File: src/rtl/adder_bist_pkg.sv
// adder_bist_pkg: shared state type, LFSR/MISR constants and step functions
package adder_bist_pkg;
  typedef enum logic [1:0] {IDLE, APPLY, CAPTURE, DONE} bist_state_t;
  localparam logic [23:0] LFSR_INIT_LO = 24'hCE1AB5;
  localparam int LFSR_TAPS [4] = '{31, 21, 1, 0};
  localparam int MISR_TAPS [4] = '{15, 14, 12, 3};
  function automatic logic [31:0] lfsr_next(input logic [31:0] q);
    return {q[30:0], q[LFSR_TAPS[0]] ^ q[LFSR_TAPS[1]] ^ q[LFSR_TAPS[2]] ^ q[LFSR_TAPS[3]]};
  endfunction
  function automatic logic [15:0] misr_next(input logic [15:0] s, input logic [15:0] d);
    return {s[14:0], s[MISR_TAPS[0]] ^ s[MISR_TAPS[1]] ^ s[MISR_TAPS[2]] ^ s[MISR_TAPS[3]]} ^ d;
  endfunction
endpackage

File: src/rtl/bist_lfsr32.sv
// bist_lfsr32: 32-bit Fibonacci LFSR with load and advance controls
module bist_lfsr32
  import adder_bist_pkg::*;
(
  input  logic        clk,
  input  logic        rst_n,
  input  logic        load,
  input  logic        adv,
  input  logic [31:0] load_val,
  output logic [31:0] q
);
  // load has priority so a new run always starts from the seeded value
  always_ff @(posedge clk or negedge rst_n)
    if (!rst_n) q <= '0;
    else q <= load ? load_val : adv ? lfsr_next(q) : q;
endmodule

File: src/rtl/adder_bist.sv
// adder_bist: LFSR-driven self-test of the CLA/RCA pair with MISR signature
module adder_bist
  import adder_bist_pkg::*;
#(
  parameter int WIDTH         = 16,
  parameter int NUM_VECTORS   = 256,
  parameter int SETTLE_CYCLES = 1
) (
  input  logic             clk,
  input  logic             rst_n,
  input  logic             start,
  input  logic             abort,
  input  logic [7:0]       seed,
  output logic [WIDTH-1:0] a,
  output logic [WIDTH-1:0] b,
  input  logic [WIDTH:0]   cla_z,
  input  logic [WIDTH:0]   rca_z,
  input  logic             byte_sel,
  output logic             busy,
  output logic             done,
  output logic             pass,
  output logic [7:0]       err_count,
  output logic [7:0]       sig_byte
);
  bist_state_t state;
  logic        start_q;
  logic [15:0] sig;
  logic [15:0] vec_cnt;
  logic [3:0]  settle_cnt;
  logic [31:0] lfsr;
  logic [16:0] cz;
  logic [15:0] d;
  logic        start_edge;
  logic        load;
  logic        adv;
  assign start_edge = start & ~start_q;
  assign load       = !abort && start_edge && (state == IDLE || state == DONE);
  assign adv        = !abort && state == CAPTURE;
  assign cz         = 17'(cla_z);
  assign d          = cz[15:0] ^ {15'b0, cz[16]};
  assign a          = lfsr[WIDTH-1:0];
  assign b          = lfsr[WIDTH+15:16];
  assign busy       = state == APPLY || state == CAPTURE;
  assign done       = state == DONE;
  assign pass       = done && err_count == 8'd0;
  bist_lfsr32 u_lfsr (
    .clk      (clk),
    .rst_n    (rst_n),
    .load     (load),
    .adv      (adv),
    .load_val ({seed, LFSR_INIT_LO}),
    .q        (lfsr)
  );
  // run sequencing, mismatch counting, signature compaction and byte readout
  always_ff @(posedge clk or negedge rst_n)
    if (!rst_n) begin
      state      <= IDLE;
      start_q    <= 1'b0;
      sig        <= '0;
      err_count  <= '0;
      vec_cnt    <= '0;
      settle_cnt <= '0;
      sig_byte   <= '0;
    end else begin
      start_q  <= start;
      sig_byte <= byte_sel ? sig[15:8] : sig[7:0];
      if (abort) state <= IDLE;
      else
        case (state)
          IDLE, DONE:
            if (start_edge) begin
              sig        <= '0;
              err_count  <= '0;
              vec_cnt    <= '0;
              settle_cnt <= '0;
              state      <= APPLY;
            end
          APPLY: begin
            settle_cnt <= settle_cnt == 4'(SETTLE_CYCLES - 1) ? 4'd0 : settle_cnt + 4'd1;
            state      <= settle_cnt == 4'(SETTLE_CYCLES - 1) ? CAPTURE : APPLY;
          end
          CAPTURE: begin
            err_count <= (cla_z != rca_z && err_count != 8'hFF) ? err_count + 8'd1 : err_count;
            sig       <= misr_next(sig, d);
            vec_cnt   <= vec_cnt + 16'd1;
            state     <= vec_cnt == 16'(NUM_VECTORS - 1) ? DONE : APPLY;
          end
          default: state <= IDLE;
        endcase
    end
endmodule

File: config.mk
export PLATFORM = asap7
export DESIGN_NAME = adder_bist
export DESIGN_NICKNAME = d
export VERILOG_FILES = /design/src/rtl/adder_bist_pkg.sv /design/src/rtl/bist_lfsr32.sv /design/src/rtl/adder_bist.sv
export SDC_FILE = /design/constraint.sdc
export NUM_CORES = 1
export LEC_CHECK = 0
export ABC_AREA = 1
export ABC_CLOCK_PERIOD_IN_PS = 200
export BUFFER_PORTS_ARGS = -buffer_cell BUFx2_ASAP7_75t_R
export CORE_MARGIN = 1
export CORE_UTILIZATION = 52
export CORNER = BC
export CTS_CLUSTER_DIAMETER = 15
export DETAILED_ROUTE_END_ITERATION = 8
export PLACE_DENSITY = 0.88
export SYNTH_ARGS = -nofsm -noshare
export SYNTH_HDL_FRONTEND = slang
export SYNTH_SLANG_ARGS = --single-unit
File: constraint.sdc
# times in ps, capacitances in fF
create_clock -name clk -period 200 [get_ports clk]
set_input_delay 10 -clock clk [delete_from_list [all_inputs] [get_ports clk]]
set_output_delay 10 -clock clk [all_outputs]
set_load 5 [all_outputs]
==> results of run 1 <==
## state kept, by name (all words and copies together), names as in the netlist
name and count:
state 2, vec_cnt 16, u_lfsr.q 32, sig_byte 8
sig 16, start_q 1, settle_cnt 4, err_count 8
## logic make-up after synthesis
family | after synthesis
flip-flops | 87
buffers and inverters | 110
AO/OA/AOI/OAI | 131
XOR/XNOR | 39
other | 1
AND/OR/NAND/NOR | 121
## report_power, final
| part | switching [mW] | total (mW) | internal (mW) | leakage [nW] |
|---|---|---|---|---|
| clock | 0.219 | 0.417 | 0.198 | 1.38 |
| sequential | 0.157 | 0.954 | 0.797 | 9.22 |
| combinational | 0.657 | 1.21 | 0.554 | 38.3 |
## per-layer routing
layer	global-route usage [%]	up-vias	part of all wire, %
M7	0	-	0
M6	0	0	0
M5	3.26	0	4.0
M4	2.75	65	11
M3	20.5	423	52
M2	21.9	2962	33
M1	-	2028	-
## how the worst min path moves through the flow
| stage | start | to | slack (ps) | cells after the start |
|---|---|---|---|---|
| after floorplan | rst_n | err_count[0] | -7 | 0 |
| after global placement | start | start_q | 13 | 1 |
| after detailed placement | start | start_q | 13 | 1 |
| after CTS | byte_sel | sig_byte[5] | 3 | 3 |
| after global routing | byte_sel | sig_byte[5] | 2 | 3 |
| final | rst_n | sig[12] | 3 | 4 |
## placed cells by master, fill, tap and decap left out, types with 12 or more instances in the layout
cell type	n
TIEHIx1	87
DFFASRHQNx1	87
AO32x1	15
AO21x1	54
INVx1	81
NOR2x1	30
OAI21x1	20
AND3x1	14
XNOR2x2	23
BUFx2	151
NAND2x1	30
XOR2x2	16
BUFx3	24
NAND3x1	12
OAI22x1	18
## metrics by stage
stage / setup TNS (ps) / area, µm²
6_report: -9.41 / 93.6
3_3_place_gp: -0.623 / 85.7
2_1_floorplan: -2.49 / 75.8
3_5_place_dp: -20.6 / 85.7
4_1_cts: -6.81 / 92.4
5_1_grt: -47.5 / 93.6
## cell type report
type	count	area, µm²	share of cell area, %
Tap cell	86	2.51	2.68
Sequential cell	87	33.0	35.2
Clock inverter	2	0.160	0.171
Multi-Input combinational cell	291	33.6	35.9
Timing Repair Buffer	186	15.1	16.2
Tie cell	87	3.81	4.06
Clock buffer	13	1.57	1.68
Inverter	86	3.88	4.14
## critical path, cell delays in order, from the launching register on
cell and delay (ps):
DFFASRHQNx1 48, BUFx6f 19, NOR2x2 7, AND5x1 28, AND5x1 29, BUFx3 18
## timing repair
| action | 4_1_cts | 5_1_grt |
|---|---|---|
| resized for setup | 4 | 15 |
| gates cloned | 1 | 0 |
| hold buffers | 54 | 0 |
| hold endpoints to repair | 62 | 0 |
| pin swaps | 3 | 11 |
| setup buffers | 7 | 6 |
| endpoints found under the setup margin | 45 | 41 |
==> metrics.cfg, run 1 <==
[status]
outcome=finished, violations left
violations=setup timing

[synth]
synth_cell_types=34
syn_area_per_cell_um2=0.147
synth_seq_cells=87
netlist_instances=489
synth_simple_gate_area_share_pct=17.4
yosysMostFrequentCell=DFFASRHQNx1
async_flop_share_pct=100
synth.top_cells.by_count=87 x DFFASRHQNx1, 81 x INVx1, 54 x AO21x1
synth_comb_area_leader=compound AO/OA/AOI/OAI gates
synth.top_cell.area_share_pct=45.9
synthAdderAreaFrac_pct=0
synth_xor_area_share_pct=8.70
synth-main-ff-cell=DFFASRHQNx1
yosys-top-cells-area=DFFASRHQNx1 46%, AO21x1 6.6%, XNOR2x2 5.1%
synth_seq_area_share_pct=45.9
ys_warn_count=1
synth_compound_area_share_pct=19.9
synth_largest_area_cell=DFFASRHQNx1
netlist_area_um2=71.9

[sta]
clock.fmax_ghz=4.83
hold_viol_final=0
setup_ws_ps=-6.94
whs_ps=2.94
relSlewSlack_pct=70.1
tightest_slew_ps=95.7
post-route-period-util_pct=103
slew_viol_final=0
post-route-min-period_ps=207
finalSetupViolations=4
clock_skew_ps=3.37
rsz0062_at_grt=yes

[cells_and_area]
n_antenna_cell=0
area_growth_pct=30.3
fin_util_pct=68.8
layout-drive-gt1-share_pct=37.1
fill_cells=577
layout.nets=795
layout.cells.non_filler=838

[routing]
wirelength_um=1530
wl_per_cell_um=1.83
m4_length_um=172
via_count=5478
dr_wl_m3_um=799
drtAntennaViolNets=0
firstDrtPassIters=4
drc_errors=0
vias_per_cell=6.54
m2_length_um=500
drtIter0Drc=141

[placed_design]
portBuffers=97
dp.final_hpwl_um=1080
dpl.cell_count=757
pre_cts_ws_ps=-4.31
gp_congestion=0.549

[clock_tree]
numCtsBuffers=9
ctsRootBufferMaster=BUFx4
insertion_delay_ps=48
cts_tree=built
clk_pin_slew_ps=20
h-tree-depth=3
cts.sinks=87
clock_path_buffers=2

[critical_path]
path_class=reg2out
timing.reg2reg.setup_slack_ps=-1
crit_path_max_fanout=5
critPathArrivalTime_ps=197
cp-start-kind=register
end_kind=output pin
r2r-end=vec_cnt[2]
cp-startpoint=state[0]
required_ps=190
r2r-start=state[0]
cp-endpoint=pass
reg2reg_depth=10

[min_path]
min-delay-path-class=in2async

[power_and_ir_drop]
finalPower_mw=2.58
p_per_area_nw_per_um2=27600
peakVddDrop_uv=12300
leakage_nw=48.9

[floorplan]
rows=43
io_pins=98
fp.dieH_um=13.8
initial_utilization_pct=52.8
chipWidth_um=13.8
die_area_um2=189
core_um2=136

[global_routing]
grt_pass1_vias=5235
gr-total-overflow=0
grt_max_degree=38
grt_pass1_wl_um=2480
track_usage_pct=9.89

[flow_run]
drv_cap=0

(Power assumes the default switching activity.)
==> inputs of run 2 (changes only) <==
--- a/config.mk
+++ b/config.mk
@@ -17,3 +17,4 @@
 export SYNTH_ARGS = -nofsm -noshare
 export SYNTH_HDL_FRONTEND = slang
 export SYNTH_SLANG_ARGS = --single-unit
+export TNS_END_PERCENT = 20
==> metrics.cfg, run 2 (synthesis results as in run 1) <==
[cells_and_area]
layout-drive-gt1-share_pct=37.4  ; was 37.1%
largestRegisters=u_lfsr.q x32, sig x16, vec_cnt x16  ; unchanged
layout.cells.most_common=BUFx2  ; unchanged
area_growth_pct=30.5  ; was 30.3%
top_register=u_lfsr.q  ; unchanged
layout.nets=799  ; was 795
n_antenna_cell=0  ; unchanged
layout.cells.non_filler=843  ; was 838
layout_common_cells=151 x BUFx2, 87 x DFFASRHQNx1, 87 x TIEHIx1  ; unchanged
largest_reg_flops=32  ; unchanged

[critical_path]
end_kind=output pin  ; unchanged
r2r-end=u_lfsr.q[25]  ; was vec_cnt[2]
cp-startpoint=state[0]  ; unchanged
critPathArrivalTime_ps=199  ; was 197 ps
timing.reg2reg.setup_slack_ps=-3  ; was -1 ps
required_ps=190  ; about the same
reg2reg_depth=10  ; unchanged
r2r-start=state[0]  ; unchanged
path_class=reg2out  ; unchanged
cp-start-kind=register  ; unchanged
cp-endpoint=pass  ; unchanged
crit_path_max_fanout=3  ; was 5

[sta]
slew_viol_final=0  ; unchanged
finalSetupViolations=8  ; was 4
clock_skew_ps=3.44  ; was 3.37 ps
hold_viol_final=0  ; unchanged
setup_ws_ps=-9.21  ; was -6.94 ps
rsz0062_at_grt=yes  ; unchanged
post-route-min-period_ps=209  ; was 207 ps
relSlewSlack_pct=74.8  ; was 70.1%
post-route-period-util_pct=105  ; was 103%
tightest_slew_ps=80.7  ; was 95.7 ps
clock.fmax_ghz=4.78  ; was 4.83 GHz

[clock_tree]
h-tree-depth=3  ; unchanged
clock_path_buffers=2  ; unchanged
insertion_delay_ps=49  ; was 48 ps
numCtsBuffers=9  ; unchanged
cts.sinks=87  ; unchanged
cts_tree=built  ; unchanged
clk_pin_slew_ps=21  ; was 20 ps
ctsRootBufferMaster=BUFx4  ; unchanged

[routing]
drtIter0Drc=153  ; was 141
wirelength_um=1500  ; was 1530 µm
drtAntennaViolNets=0  ; unchanged
firstDrtPassIters=4  ; unchanged
dr_wl_m3_um=749  ; was 799 µm
drc_errors=0  ; unchanged
wl_per_cell_um=1.78  ; was 1.83 µm
via_count=5455  ; was 5478
m2_length_um=526  ; was 500 µm
m4_length_um=167  ; was 172 µm
vias_per_cell=6.47  ; was 6.54

[status]
outcome=finished, violations left  ; unchanged
violations=setup timing  ; unchanged

[global_routing]
grt_max_degree=45  ; was 38
grt_pass1_vias=5178  ; was 5235
gr-total-overflow=0  ; unchanged
track_usage_pct=9.79  ; was 9.89%
grt_pass1_wl_um=2440  ; was 2480 µm

[flow_run]
drv_cap=0  ; unchanged

[placed_design]
gp_congestion=0.544  ; was 0.549
dpl.cell_count=759  ; was 757
pre_cts_ws_ps=-5.61  ; was -4.31 ps
portBuffers=97  ; unchanged
dp.final_hpwl_um=1090  ; was 1080 µm

[power_and_ir_drop]
peakVddDrop_uv=10500  ; was 12300 µV
leakage_nw=48.9  ; about the same
p_per_area_nw_per_um2=27500  ; was 27600 nW/µm²

[floorplan]
die_area_um2=189  ; unchanged
initial_utilization_pct=52.8  ; unchanged
fp.dieH_um=13.8  ; unchanged
rows=43  ; unchanged
core_um2=136  ; unchanged
io_pins=98  ; unchanged
chipWidth_um=13.8  ; unchanged

[min_path]
min-delay-path-class=in2async  ; unchanged

run 2: power by group:
part / internal [mW] / switching [mW]
clock: 0.181 / 0.242
sequential: 0.796 / 0.151
combinational: 0.557 / 0.658
total: 1.53 / 1.05
run 2: through the flow:
stage / utilization (%) / setup TNS, ps / instance area, µm² / hold WS, ps / total power, mW
floorplan: - / -8.30 / 75.7 / -6.90 / 1.83
global placement: 63.1 / 0 / 85.8 / 12.4 / 2.10
detailed placement: 63.1 / -54.5 / 85.8 / 12.5 / 2.12
CTS: 68.0 / -19.3 / 92.5 / 0.0562 / 2.57
global route: 68.9 / -89.6 / 93.8 / 0.984 / 2.66
finish: 68.9 / -26.2 / 93.8 / 1.73 / 2.58
run 2: worst max-delay path, cell delays in order, from the launching register on:
cell         delay, ps
DFFASRHQNx1         48
BUFx6f              19
NOR2x2               8
AND5x1              28
AND5x1              29
BUFx3               18
run 2: metal layers:
| layer | vias up | share of wire (%) | GRT usage, % |
|---|---|---|---|
| M1 | 2037 | - | - |
| M2 | 2951 | 35 | 22.9 |
| M3 | 404 | 50 | 19.3 |
| M4 | 63 | 11 | 2.49 |
| M5 | 0 | 3.9 | 3.52 |
| M6 | 0 | 0 | 0 |
| M7 | - | 0 | 0 |
run 2: cell type report:
type,count,area [µm²]
Clock inverter,5,0.452
Sequential cell,87,33.0
Fill cell,584,42.3
Tie cell,87,3.81
Tap cell,86,2.51
Inverter,86,3.91
Multi-Input combinational cell,291,33.5
Clock buffer,11,1.33
Timing Repair Buffer,190,15.3
run 2: repair_timing:
| item | CTS | global route |
|---|---|---|
| pin swaps | 0 | 9 |
| resized for setup | 5 | 12 |
| hold endpoints to repair | 57 | 0 |
| hold buffers | 55 | 0 |
| setup buffers | 5 | 8 |
| setup endpoints to repair | 43 | 42 |
run 2: worst min-delay path by stage:
| stage | to | depth (start not counted) |
|---|---|---|
| 6_report | vec_cnt[6] | 4 |
| 5_1_grt | sig_byte[7] | 3 |
| 4_1_cts | sig_byte[7] | 3 |
| 3_5_place_dp | start_q | 1 |
| 3_3_place_gp | start_q | 1 |
| 2_1_floorplan | err_count[0] | 0 |
==> inputs of run 3 (changes only) <==
--- a/config.mk
+++ b/config.mk
@@ -13,7 +13,7 @@
 export CORNER = BC
 export CTS_CLUSTER_DIAMETER = 15
 export DETAILED_ROUTE_END_ITERATION = 8
-export PLACE_DENSITY = 0.88
+export PLACE_DENSITY = 0.82
 export SYNTH_ARGS = -nofsm -noshare
 export SYNTH_HDL_FRONTEND = slang
 export SYNTH_SLANG_ARGS = --single-unit
==> metrics.cfg, run 3 (synthesis results as in run 1) <==
[sta]
clock.fmax_ghz=4.72  ; was 4.78 GHz
finalSetupViolations=28  ; was 8
post-route-period-util_pct=106  ; was 105%
rsz0062_at_grt=yes  ; unchanged
setup_ws_ps=-11.8  ; was -9.21 ps
post-route-min-period_ps=212  ; was 209 ps
slew_viol_final=0  ; unchanged
whs_ps=2.46  ; was 1.73 ps
relSlewSlack_pct=70.4  ; was 74.8%
clock_skew_ps=4.18  ; was 3.44 ps
tightest_slew_ps=94.7  ; was 80.7 ps
hold_viol_final=0  ; unchanged

[power_and_ir_drop]
p_per_area_nw_per_um2=27100  ; was 27500 nW/µm²
peakVddDrop_uv=11100  ; was 10500 µV
finalPower_mw=2.58  ; about the same
leakage_nw=49.6  ; was 48.9 nW

[clock_tree]
clock_path_buffers=2  ; unchanged
ctsRootBufferMaster=BUFx4  ; unchanged
numCtsBuffers=9  ; unchanged
h-tree-depth=3  ; unchanged
cts.sinks=87  ; unchanged
clk_pin_slew_ps=24  ; was 21 ps
insertion_delay_ps=51  ; was 49 ps
cts_tree=built  ; unchanged

[floorplan]
chipWidth_um=13.8  ; unchanged
die_area_um2=189  ; unchanged
fp.dieH_um=13.8  ; unchanged
rows=43  ; unchanged
io_pins=98  ; unchanged
initial_utilization_pct=52.8  ; unchanged
core_um2=136  ; unchanged

[global_routing]
grt_max_degree=38  ; was 45
grt_pass1_wl_um=2440  ; about the same
grt_pass1_vias=5086  ; was 5178
gr-total-overflow=0  ; unchanged
track_usage_pct=9.88  ; was 9.79%

[routing]
wirelength_um=1560  ; was 1500 µm
dr_wl_m3_um=807  ; was 749 µm
m2_length_um=508  ; was 526 µm
m4_length_um=186  ; was 167 µm
drtIter0Drc=150  ; was 153
drtAntennaViolNets=0  ; unchanged
vias_per_cell=6.51  ; was 6.47
highest_layer=M5  ; unchanged
drc_errors=0  ; unchanged
wl_per_cell_um=1.83  ; was 1.78 µm
via_count=5557  ; was 5455
firstDrtPassIters=4  ; unchanged

[critical_path]
critPathArrivalTime_ps=249  ; was 199 ps
cpPeakStageDelay_ps=47  ; was 48 ps
crit_path_max_fanout=10  ; was 3
slowest_stage=DFFASRHQNx1  ; unchanged
required_ps=237  ; was 190 ps
end_kind=register  ; was output pin
cp_top_family=buffers and inverters  ; was simple AND/OR/NAND/NOR gates
worstPathCellList=BUFx3, INVx3, NOR2x2, BUFx6f, NAND2x2, AND2x4, INVx4, BUFx4, OAI22x1  ; was BUFx6f, NOR2x2, AND5x1, AND5x1, BUFx3
timing.reg2reg.setup_slack_ps=-12  ; was -3 ps
crit_buf_inv=5  ; was 2
path_class=reg2reg  ; was reg2out
cp-start-kind=register  ; unchanged

[status]
outcome=finished, violations left  ; unchanged
violations=setup timing  ; unchanged

[cells_and_area]
fill_cells=602  ; was 584
largest_reg_flops=32  ; unchanged
layout.nets=809  ; was 799
layout.cells.most_common=BUFx2  ; unchanged
largestRegisters=u_lfsr.q x32, sig x16, vec_cnt x16  ; unchanged
stdcell_area_um2=95.3  ; was 93.8 µm²
area_growth_pct=32.6  ; was 30.5%
layout_common_cells=156 x BUFx2, 87 x DFFASRHQNx1, 87 x TIEHIx1  ; was 151 x BUFx2, 87 x DFFASRHQNx1, 87 x TIEHIx1
layout-drive-gt1-share_pct=38.5  ; was 37.4%
n_antenna_cell=0  ; unchanged
layout.cells.non_filler=853  ; was 843
top_register=u_lfsr.q  ; unchanged

[min_path]
min-delay-path-class=in2reg  ; was in2async

[placed_design]
portBuffers=97  ; unchanged
dpl_cell_area_um2=85.7  ; was 85.8 µm²
pre_cts_ws_ps=-1.94  ; was -5.61 ps
gp_congestion=0.561  ; was 0.544
dp.final_hpwl_um=1080  ; was 1090 µm
dpl.cell_count=758  ; was 759

[flow_run]
drv_cap=0  ; unchanged

==> run 3: changes by cell type in the layout (fill, tap and decap cells not counted), moves of 2 or more <==
cell / delta
BUFx2: +5
BUFx3: +5
BUFx4: +3
BUFx4f: -3
CKINVDCx6p67: +2
INVx2: +2
==> run 3: final timing paths <==
check                           start            to  cells after the start
setup / recovery             state[0]  u_lfsr.q[28]                      9
hold / removal               cla_z[9]        sig[9]                      4
setup reg to reg             state[0]  u_lfsr.q[28]                      9
hold reg to reg            vec_cnt[3]    vec_cnt[3]                      1
max in group asynchronous       rst_n   vec_cnt[15]                      5
min in group asynchronous       rst_n  u_lfsr.q[13]                      5
==> run 3: worst min-delay path, cell delays in order <==
cell	delay [ps]
BUFx2	10
BUFx2	14
XNOR2x2	19
AO22x1	15
==> run 3: timing repair <==
action / in CTS / in global routing
pin swaps: 3 / 21
gates resized for setup: 9 / 9
gates cloned: 0 / 3
setup endpoints to repair: 22 / 53
hold endpoints to repair: 62 / 2
setup buffers: 3 / 13
hold buffers: 58 / 2
==> run 3: metrics by stage <==
step / TNS (ps) / utilization, %
after floorplan: -8.30 / -
after global placement: 0 / 63.0
after detailed placement: -7.73 / 63.0
after CTS: -15.0 / 68.3
after global routing: -351 / 70.1
final: -159 / 70.1
==> run 3: layout make-up <==
cell class	instances	area (µm²)	share of cell area [%]
clock buffers	9	0.919	0.964
clock inverters	7	1.39	1.45
inverters	86	3.89	4.08
multi-input cells	291	33.6	35.3
flip-flops and latches	87	33.0	34.6
well taps	86	2.51	2.63
tie cells	87	3.81	3.99
repair buffers	200	16.2	17.0
==> run 3: report_power, final <==
part           switching, mW  total, mW  internal (mW)
sequential             0.150      0.946          0.796
clock                  0.268      0.408          0.140
combinational          0.663       1.23          0.568
total                   1.08       2.58           1.50
==> run 3: metal layers <==
| layer | global-route usage (%) | vias up |
|---|---|---|
| M4 | 2.73 | 68 |
| M2 | 21.8 | 3023 |
| M3 | 20.4 | 410 |
| M6 | 0 | 0 |
| M7 | 0 | - |
| M1 | - | 2056 |
| M5 | 3.55 | 0 |
